**config.mk**
```make
export PLATFORM = ihp-sg13g2
export DESIGN_NAME = spi_cmd_fifo
export DESIGN_NICKNAME = d
export VERILOG_FILES = /design/src/rtl/spi_cmd_fifo.sv
export SDC_FILE = /design/constraint.sdc
export NUM_CORES = 2
export LEC_CHECK = 0
export BUFFER_PORTS_ARGS = -buffer_cell sg13g2_buf_2
export CORE_MARGIN = 30
export CORE_UTILIZATION = 50
export DETAILED_ROUTE_END_ITERATION = 10
export HOLD_SLACK_MARGIN = 0.06
export PLACE_DENSITY = 0.68
export SLEW_MARGIN = 20
export SYNTH_ARGS = -nofsm -noshare
export SYNTH_HDL_FRONTEND = slang
export SYNTH_SLANG_ARGS = --single-unit
```
**constraint.sdc**
```tcl
create_clock -name clk -period 4.3 [get_ports clk]
set_input_delay 0.43 -clock clk [delete_from_list [all_inputs] [get_ports clk]]
set_output_delay 0.43 -clock clk [all_outputs]
set_load 0.02 [all_outputs]
```
**src/rtl/spi_cmd_fifo.sv**
```systemverilog
// spi_cmd_fifo: SPI byte FIFO with a prefetched head stage feeding the DSP command input.
// Optional macro SPI_CMD_FIFO_HIGH_WATER_EN drives almost_full from HIGH_WATER.
module spi_cmd_fifo #(
  parameter int DEPTH      = 512,
  parameter int WIDTH      = 8,
  parameter int HIGH_WATER = 448
) (
  input  logic                     clk,
  input  logic                     reset_n,
  input  logic [WIDTH-1:0]         in_byte,
  input  logic                     in_valid,
  output logic [WIDTH-1:0]         out_byte,
  output logic                     out_valid,
  input  logic                     out_ready,
  input  logic                     flush,
  input  logic                     clear_overflow,
  output logic [$clog2(DEPTH):0]   fifo_count,
  output logic                     full,
  output logic                     empty,
  output logic                     overflow,
  output logic                     almost_full
);
  localparam int AW = $clog2(DEPTH);
  localparam int CW = AW + 1;
  logic [WIDTH-1:0] mem [DEPTH];
  logic [WIDTH-1:0] rd_data;
  logic [AW-1:0]    wr_ptr, rd_ptr;
  logic             rd_pend, pop, push, drop, rd_en;
  logic [CW-1:0]    count_nxt;
  assign pop       = out_valid && out_ready && !flush;
  assign push      = in_valid && (!full || pop) && !flush;
  assign drop      = in_valid && full && !pop && !flush;
  // entries still in RAM = count minus the head byte and any read in flight
  assign rd_en     = !flush && !rd_pend && (!out_valid || pop) &&
                     (fifo_count != CW'(out_valid) + CW'(rd_pend));
  assign count_nxt = flush ? '0 : fifo_count + CW'(push) - CW'(pop);
  always_ff @(posedge clk) begin
    if (push) mem[wr_ptr] <= in_byte;
    if (rd_en) rd_data <= mem[rd_ptr];
  end
  always_ff @(posedge clk or negedge reset_n) begin
    if (!reset_n) begin
      wr_ptr      <= '0;
      rd_ptr      <= '0;
      rd_pend     <= 1'b0;
      out_valid   <= 1'b0;
      out_byte    <= '0;
      fifo_count  <= '0;
      full        <= 1'b0;
      empty       <= 1'b1;
      overflow    <= 1'b0;
      almost_full <= 1'b0;
    end else begin
      wr_ptr     <= flush ? '0 : wr_ptr + AW'(push);
      rd_ptr     <= flush ? '0 : rd_ptr + AW'(rd_en);
      rd_pend    <= rd_en;
      out_valid  <= !flush && (rd_pend || (out_valid && !pop));
      if (rd_pend && !flush) out_byte <= rd_data;
      fifo_count <= count_nxt;
      full       <= count_nxt == CW'(DEPTH);
      empty      <= count_nxt == '0;
      overflow   <= drop || (overflow && !clear_overflow);
`ifdef SPI_CMD_FIFO_HIGH_WATER_EN
      almost_full <= count_nxt >= CW'(HIGH_WATER);
`else
      almost_full <= 1'b0;
`endif
    end
  end
`ifndef SPI_CMD_FIFO_HIGH_WATER_EN
  logic unused_high_water;
  assign unused_high_water = ^HIGH_WATER;
`endif
endmodule

```
**ihp-sg13g2_excerpts/config.mk**
```make
# From ihp-sg13g2/config.mk (excerpt)
# A value set with ?= is a default, which the design's own settings replace.
export DONT_USE_CELLS += \
sg13g2_lgcp_1 \
sg13g2_sighold \
sg13g2_slgcp_1 \
sg13g2_dfrbp_2
export IO_PLACER_V ?= Metal2
export IO_PLACER_H ?= Metal3
export MIN_ROUTING_LAYER    ?= Metal2
export MAX_ROUTING_LAYER    ?= Metal5
```
**ihp-sg13g2_excerpts/tech.lef**
```lef
# From ihp-sg13g2/lef/sg13g2_tech.lef (excerpt)
LAYER Metal1
  TYPE ROUTING ;
  DIRECTION HORIZONTAL ;
  PITCH 0.42 ;
  WIDTH 0.16 ;
END Metal1
LAYER Metal2
  TYPE ROUTING ;
  DIRECTION VERTICAL ;
  PITCH 0.48 ;
  WIDTH 0.20 ;
END Metal2
LAYER Metal3
  TYPE ROUTING ;
  DIRECTION HORIZONTAL ;
  PITCH 0.42 ;
  WIDTH 0.20 ;
END Metal3
LAYER Metal4
  TYPE ROUTING ;
  DIRECTION VERTICAL ;
  PITCH 0.48 ;
  WIDTH 0.20 ;
END Metal4
LAYER Metal5
  TYPE ROUTING ;
  DIRECTION HORIZONTAL ;
  PITCH 0.42 ;
  WIDTH 0.20 ;
END Metal5
# From ihp-sg13g2/lef/sg13g2_stdcell.lef (excerpt)
SITE CoreSite
  CLASS CORE ;
  SIZE 0.48 BY 3.78 ;
END CoreSite
```
**ihp-sg13g2_excerpts/setRC.tcl**
```tcl
# From ihp-sg13g2/setRC.tcl (excerpt)
# Resistance in kohm and capacitance in pF, per um of wire. Final timing uses extracted values instead.
set_layer_rc -layer Metal2 -resistance 2.53519E-03 -capacitance 1.69121E-04
set_layer_rc -layer Metal3 -resistance 1.54329E-03 -capacitance 1.82832E-04
set_layer_rc -layer Metal4 -resistance 6.31424E-04 -capacitance 1.66454E-04
set_layer_rc -layer Metal5 -resistance 6.84051E-04 -capacitance 8.57431E-05
set_wire_rc -signal -resistance 2.07259E-03 -capacitance 1.73072E-04
set_wire_rc -clock -resistance 2.48603E-03 -capacitance 1.44812E-04
```
**ihp-sg13g2_excerpts/cells.lib**
```liberty
/* Parts of the Liberty data used for synthesis and timing (excerpt, values as in the source).
   Cells: for some kinds of gate, the type with the most total area after synthesis. It also covers
   part of the worst setup path after synthesis. Some of that path's arcs have their delay table, in
   full. Where several tables fit an arc's edges, the slowest sets its delay; tables that set no
   delay on this path are left out. Further tables are examples, with their first few index points
   only. Everything else is left out. */
/* ihp-sg13g2/lib/sg13g2_stdcell_typ_1p20V_25C.lib */
library (sg13g2_stdcell_typ_1p20V_25C) {
  delay_model : table_lookup;
  capacitive_load_unit (1,pf);
  leakage_power_unit : "1pW";
  time_unit : "1ns";
  voltage_unit : "1V";
  nom_temperature : 25;
  nom_voltage : 1.2;
  operating_conditions (sg13g2_stdcell_typ_1p20V_25C) {
    process : 1;
    temperature : 25;
    voltage : 1.2;
  }
  lu_table_template (TIMING_DELAY_7x7ds1) {
    variable_1 : input_net_transition;
    variable_2 : total_output_net_capacitance;
  }
  power_lut_template (passive_POWER_7x1ds1) {
    variable_1 : input_transition_time;
  }
  cell (sg13g2_buf_16) {
    area : 45.36;
    pin (X) {
      direction : "output";
      function : "A";
      timing () {
        related_pin : "A";
        timing_sense : positive_unate;
        timing_type : combinational;
        cell_fall (TIMING_DELAY_7x7ds1) {
          index_1 ("0.0186, 0.0966, 0.174, 0.3294, 0.6408, 1.263, 2.5074");
          index_2 ("0.001, 0.3744, 0.624, 1.0368, 1.728, 2.88, 4.8");
          values ( \
            "0.0631229, 0.12956, 0.165312, 0.223308, 0.320019, 0.480939, 0.749005", \
            "0.100157, 0.167888, 0.203552, 0.261638, 0.358405, 0.519348, 0.78702", \
            "0.124746, 0.194519, 0.230303, 0.288416, 0.385101, 0.546034, 0.813954", \
            "0.160312, 0.234926, 0.270804, 0.328902, 0.425571, 0.586231, 0.854067", \
            "0.208986, 0.292811, 0.329244, 0.386726, 0.482565, 0.643289, 0.910704", \
            "0.26891, 0.367907, 0.406347, 0.464199, 0.560185, 0.719694, 0.985989", \
            "0.346639, 0.465055, 0.50836, 0.569306, 0.66554, 0.826143, 1.0922" \
          );
        }
      }
    }
    pin (A) {
      direction : "input";
      capacitance : 0.0170499;
    }
  }
  cell (sg13g2_buf_8) {
    area : 23.5872;
    cell_leakage_power : 692.69;
    pin (X) {
      direction : "output";
      function : "A";
    }
    pin (A) {
      direction : "input";
      capacitance : 0.00856578;
    }
  }
  cell (sg13g2_dfrbpq_1) {
    area : 48.9888;
    cell_leakage_power : 510.516;
    pin (Q) {
      direction : "output";
      function : "IQ";
    }
    pin (CLK) {
      direction : "input";
      capacitance : 0.00276968;
      internal_power () {
        rise_power (passive_POWER_7x1ds1) {
          index_1 ("0.0186, 0.0966, 0.174");
          values ( \
            "0.0110468, 0.0106605, 0.0106869" \
          );
        }
      }
    }
    pin (D) {
      direction : "input";
      capacitance : 0.00141962;
    }
    pin (RESET_B) {
      direction : "input";
      capacitance : 0.00508666;
    }
    ff (IQ,IQN) {
      clear : "RESET_B'";
      clocked_on : "CLK";
      next_state : "D";
    }
  }
  cell (sg13g2_mux2_1) {
    area : 18.144;
    cell_leakage_power : 246.339;
    pin (X) {
      direction : "output";
      function : "(!S*A0)+(S*A1)";
    }
    pin (A0) {
      direction : "input";
      capacitance : 0.00278055;
    }
    pin (A1) {
      direction : "input";
      capacitance : 0.00288461;
    }
    pin (S) {
      direction : "input";
      capacitance : 0.00505031;
    }
  }
  cell (sg13g2_xnor2_1) {
    area : 14.5152;
    pin (Y) {
      direction : "output";
      function : "!(A^B)";
      timing () {
        related_pin : "B";
        timing_sense : positive_unate;
        timing_type : combinational;
        when : "A";
        cell_rise (TIMING_DELAY_7x7ds1) {
          index_1 ("0.0186, 0.0966, 0.174, 0.3294, 0.6408, 1.263, 2.5074");
          index_2 ("0.001, 0.0234, 0.039, 0.0648, 0.108, 0.18, 0.3");
          values ( \
            "0.0680719, 0.134896, 0.177704, 0.248856, 0.36832, 0.567506, 0.899342", \
            "0.100331, 0.168662, 0.211868, 0.283028, 0.402285, 0.601294, 0.933372", \
            "0.121679, 0.190904, 0.234317, 0.305513, 0.424818, 0.623668, 0.955764", \
            "0.151833, 0.223555, 0.266759, 0.337825, 0.457747, 0.656362, 0.988317", \
            "0.193827, 0.272249, 0.315637, 0.386263, 0.505466, 0.704191, 1.03646", \
            "0.248798, 0.339586, 0.384086, 0.45566, 0.573466, 0.77121, 1.1025", \
            "0.320612, 0.432492, 0.480335, 0.552726, 0.672576, 0.87284, 1.20327" \
          );
        }
      }
    }
    pin (A) {
      direction : "input";
      capacitance : 0.00562179;
    }
    pin (B) {
      direction : "input";
      capacitance : 0.00508831;
    }
  }
}
```
# Use of the excerpt's cells after synthesis

Instances and area:

| library cell     | count | area of all instances (µm²) |
|---|---|---|
| dfrbpq_1         | 4145  | 203058.6 |
| mux2_1           | 4308  | 78164.4 |
| buf_8            | 304   | 7170.5 |
| buf_16           | 46    | 2086.6 |
| xnor2_1          | 21    | 304.8 |
| other types (39) | 4228  | 68975.8 |
| total            | 13052 | 359760.6 |

# Cell delays on the worst setup path before layout

Ideal clock, no wire load.

Path type: input-to-reg
Arrival at the input port: 0.4300 ns

Arc by arc:

| library cell | pins  | transitions | slew at the input (ns) | load capacitance (pF) | cell delay (ns) | arrival at the output (ns) |
|---|---|---|---|---|---|---|
| buf_16       | A->X  | fall->fall  | 0.0000                 | 0.0164                | 0.0570          | 0.4870 |
| nand2_2      | B->Y  | fall->rise  | 0.0185                 | 0.0087                | 0.0356          | 0.5227 |
| buf_8        | A->X  | rise->rise  | 0.0308                 | 0.0214                | 0.0698          | 0.5925 |
| and4_2       | D->X  | rise->rise  | 0.0248                 | 0.0087                | 0.1869          | 0.7794 |
| buf_8        | A->X  | rise->rise  | 0.0531                 | 0.0149                | 0.0780          | 0.8574 |
| and4_2       | D->X  | rise->rise  | 0.0227                 | 0.0087                | 0.1861          | 1.0436 |
| buf_8        | A->X  | rise->rise  | 0.0531                 | 0.0123                | 0.0770          | 1.1206 |
| nand4_1      | D->Y  | rise->fall  | 0.0214                 | 0.0031                | 0.1008          | 1.2214 |
| o21ai_1      | B1->Y | fall->rise  | 0.0742                 | 0.0051                | 0.0600          | 1.2814 |
| xnor2_1      | B->Y  | rise->rise  | 0.0891                 | 0.0059                | 0.1122          | 1.3936 |
| a21o_2       | A2->X | rise->rise  | 0.0887                 | 0.0056                | 0.1286          | 1.5222 |
| and4_1       | B->X  | rise->rise  | 0.0318                 | 0.0014                | 0.1341          | 1.6562 |

Arrival: 1.6562 ns
Data required time: 4.1800 ns
Setup slack: 2.5237 ns

==> metrics.txt <==
status finished, violations left; violated checks max-fanout violations; Commonest cells post-synth 4308 x mux2_1, 4145 x dfrbpq_1, 1023 x mux4_1, 525 x buf_1, 439 x nand2_1; clock latency on the worst-skew pair just under 0.6 ns; vias in the first global route 123000; Slew Limit Headroom 44.9%; routed via count roughly 120k; Leak ~22000 nW; simple-gate share of the synthesized area around 3.0%; Die Ht about 910 um; CTS Buf Count ~700; max-slew violation count 0; Max clock buf depth 5; Cell Int Power ~80 mW; CP max FO 8; WS Path Type register to register; vias per inst roughly 6.5; HP Start rd_data[2]; GRT Overall Usage approximately 12%; crit path from rd_ptr[2]; Layout fillers 34000; pwr dens roughly 230 nW/um2; largest net degree at the start of global routing 17; post-synthesis compound-gate area fraction around 1.8%; Detailed Route Iter0 Violations approximately 7300; Post-CTS Setup Repair Bufs 0; Routed Antenna Nets 0; DR DRC count 0; slew at the pin with the worst max-slew slack approximately 1.4 ns; Worst setup EP type register; Die X around 910 um; Final setup viols 0; CTS sink cnt roughly 4100; largest family of logic cells by synthesized area multiplexers; first-pass GRT wire length approximately 1100000 um; Worst Clk Skew ~0.024 ns; Max H-tree Level 7; pre-CTS setup slack 0.583 ns; num rows between 200 and 250; dpl hpwl 613000 um; type of origin of the critical path register; share of Yosys cell area claimed by the top area cell type 56.4%; FF-to-FF Start rd_ptr[2]; share of cells above drive strength 1 under 10%; routability-driven placement congestion ratio slightly above 0.5; fmax around 260 MHz; DRT Wirelength 821000 um; post-DR wirelength/cell ~46 um; Clk pwr share about 38%; WP data required around 4.8 ns; Final period util between 80% and 90%; sw frac between 10% and 20%; number of antenna violations at the first check in global routing 25; xor and xnor area share after synthesis 0.121%; Tapcells 0; Fin. Hold Viols 0; Initial DRT Pass Iterations 5; Cells after Synth 13100; clock transition at the registers of the reported paths 0.02 ns; Mean Syn Cell Area between 20 and 30 um2; area grow syn2layout 14.7%; Comb pwr share 7.6%; mapped cell area 360000 um2; total grt overflow 0; maximum vdd drop between 0.01 and 0.015 V; Tmin final just under 4 ns; hold buffer count at CTS 6; flops & latches, synth around 4100; Max Cap Viol 0; Final nets approximately 18000; setup ws final between 0.4 and 0.5 ns; top_reg_cell synth dfrbpq_1; sequential share of power 54.4%; core area 718000 um2; hold crit path type register to register; IO buf count 35; Final TNS setup 0 ns; WHS roughly 0.29 ns; io pins 37; mux cell area share after synthesis approximately a third; ranking of synthesized cells by area dfrbpq_1 56%, mux2_1 22%, mux4_1 11%; RSZ-0062 raised after global routing no; synth warn 1; most numerous cell in the Yosys netlist mux2_1; CTS tree done; clk root buf buf_16; CP Data Arrival Time approximately 4.3 ns; Seq/Total Area, Yosys 56.4%; Die ar. 825000 um2; cts repair resizes 0; net switching power 16.7 mW; Initial Util 50.1%; Synth cell types 44; Synth area leader dfrbpq_1; max-fanout violation count 4
==> layout make-up <==
cell class / instances / area [um2] / share of cell area [%]
Inverter: 30 / 196 / 0.0475
Clock inverter: 1 / 5.44 / 0.00132
Clock buffer: 724 / 32800 / 7.96
Tie cell: 4105 / 29800 / 7.22
Sequential cell: 4145 / 203000 / 49.2
Multi-Input combinational cell: 7284 / 135000 / 32.7
Antenna cell: 3 / 16.3 / 0.00396
Timing Repair Buffer: 1519 / 11700 / 2.84
==> per-stage QoR <==
stage / util [%] / std cells / power [mW] / instance area (um2)
4_1_cts: 57.5 / 17800 / 96.8 / 413000
6_report: 57.5 / 17800 / 96.9 / 413000
2_1_floorplan: - / 17200 / 58.5 / 390000
3_5_place_dp: 52.9 / 17100 / 60.4 / 380000
3_3_place_gp: 52.9 / 17100 / 60.4 / 380000
5_1_grt: 57.5 / 17800 / 98.7 / 413000
==> sequential cells by signal, summed over array words and instances, names as in the netlist <==
| signal | count |
|---|---|
| fifo_count | 10 |
| overflow | 1 |
| rd_data | 8 |
| rd_pend | 1 |
| out_byte | 8 |
| empty | 1 |
| mem | 4096 |
| wr_ptr | 9 |
| out_valid | 1 |
| rd_ptr | 9 |
| full | 1 |
==> power groups by stage <==
| stage | Combinational [mW] | Sequential [mW] | Clock (mW) |
|---|---|---|---|
| floorplan | 5.51 | 53.0 | 0 |
| global placement | 7.28 | 53.1 | 0 |
| detailed placement | 7.27 | 53.1 | 0 |
| CTS | 7.29 | 52.7 | 36.8 |
| global route | 7.80 | 52.7 | 38.2 |
| finish | 7.37 | 52.7 | 36.8 |
==> cell usage in the layout (no fill, tap or decap), types with 6 or more instances in the layout <==
cell type,n
nand2_2,35
inv_1,23
buf_16,724
nor4_1,9
nor3_1,27
buf_8,9
a21oi_1,108
buf_2,177
xor2_1,9
nor2_2,43
nand2b_1,175
dfrbpq_1,4145
mux4_1,1023
nor2_1,334
or3_1,6
nand4_1,30
or2_1,18
and2_1,55
nor2b_1,30
and4_1,9
nand3_1,85
buf_4,25
a22oi_1,155
o21ai_1,227
tiehi,4104
xnor2_1,21
dlygate4sd3_1,6
nand2_1,439
buf_1,1302
mux2_1,4308
a221oi_1,89
a21o_1,27
==> worst max-delay path, stage by stage (launching register included) <==
cell and delay, ns:
dfrbpq_1 0.51, buf_8 0.22, buf_1 0.36, buf_1 0.44, mux4_1 0.37, mux2_1 0.29, nand2b_1 0.10, nand4_1 0.38
nor4_1 0.72, nor4_1 0.19, nand2b_1 0.08, nand3b_1 0.07
==> layer usage <==
metal	vias up	wire, um	GRT usage [%]
Metal2	55500	395000	27.7
Metal3	2706	389000	21.6
Metal1	57200	-	-
Metal5	-	3210	0.133
Metal4	138	33400	0.852
==> logic make-up (layout without fill, tap and decap cells) <==
group                     after synthesis  in the layout
buffers and inverters                1621           2274
and+or+nand+nor                      1315           1315
xor gates and xnor gates               30             30
DFF                                  4145           4145
AOI/OAI and AO/OA                     608            608
muxes                                5331           5331
other                                   2           4108
==> worst paths after layout <==
| check | to | slack, ns | depth (start not counted) |
|---|---|---|---|
| setup / recovery | rd_data[0] | 0.45 | 11 |
| hold / removal | rd_data[2] | 0.29 | 2 |
| setup reg to reg | rd_data[0] | 0.45 | 11 |
| hold reg to reg | rd_data[2] | 0.29 | 2 |
| max in group asynchronous | wr_ptr[5] | 2.88 | 5 |
| min in group asynchronous | out_byte[7] | 0.55 | 2 |
(Power assumes the default switching activity.)
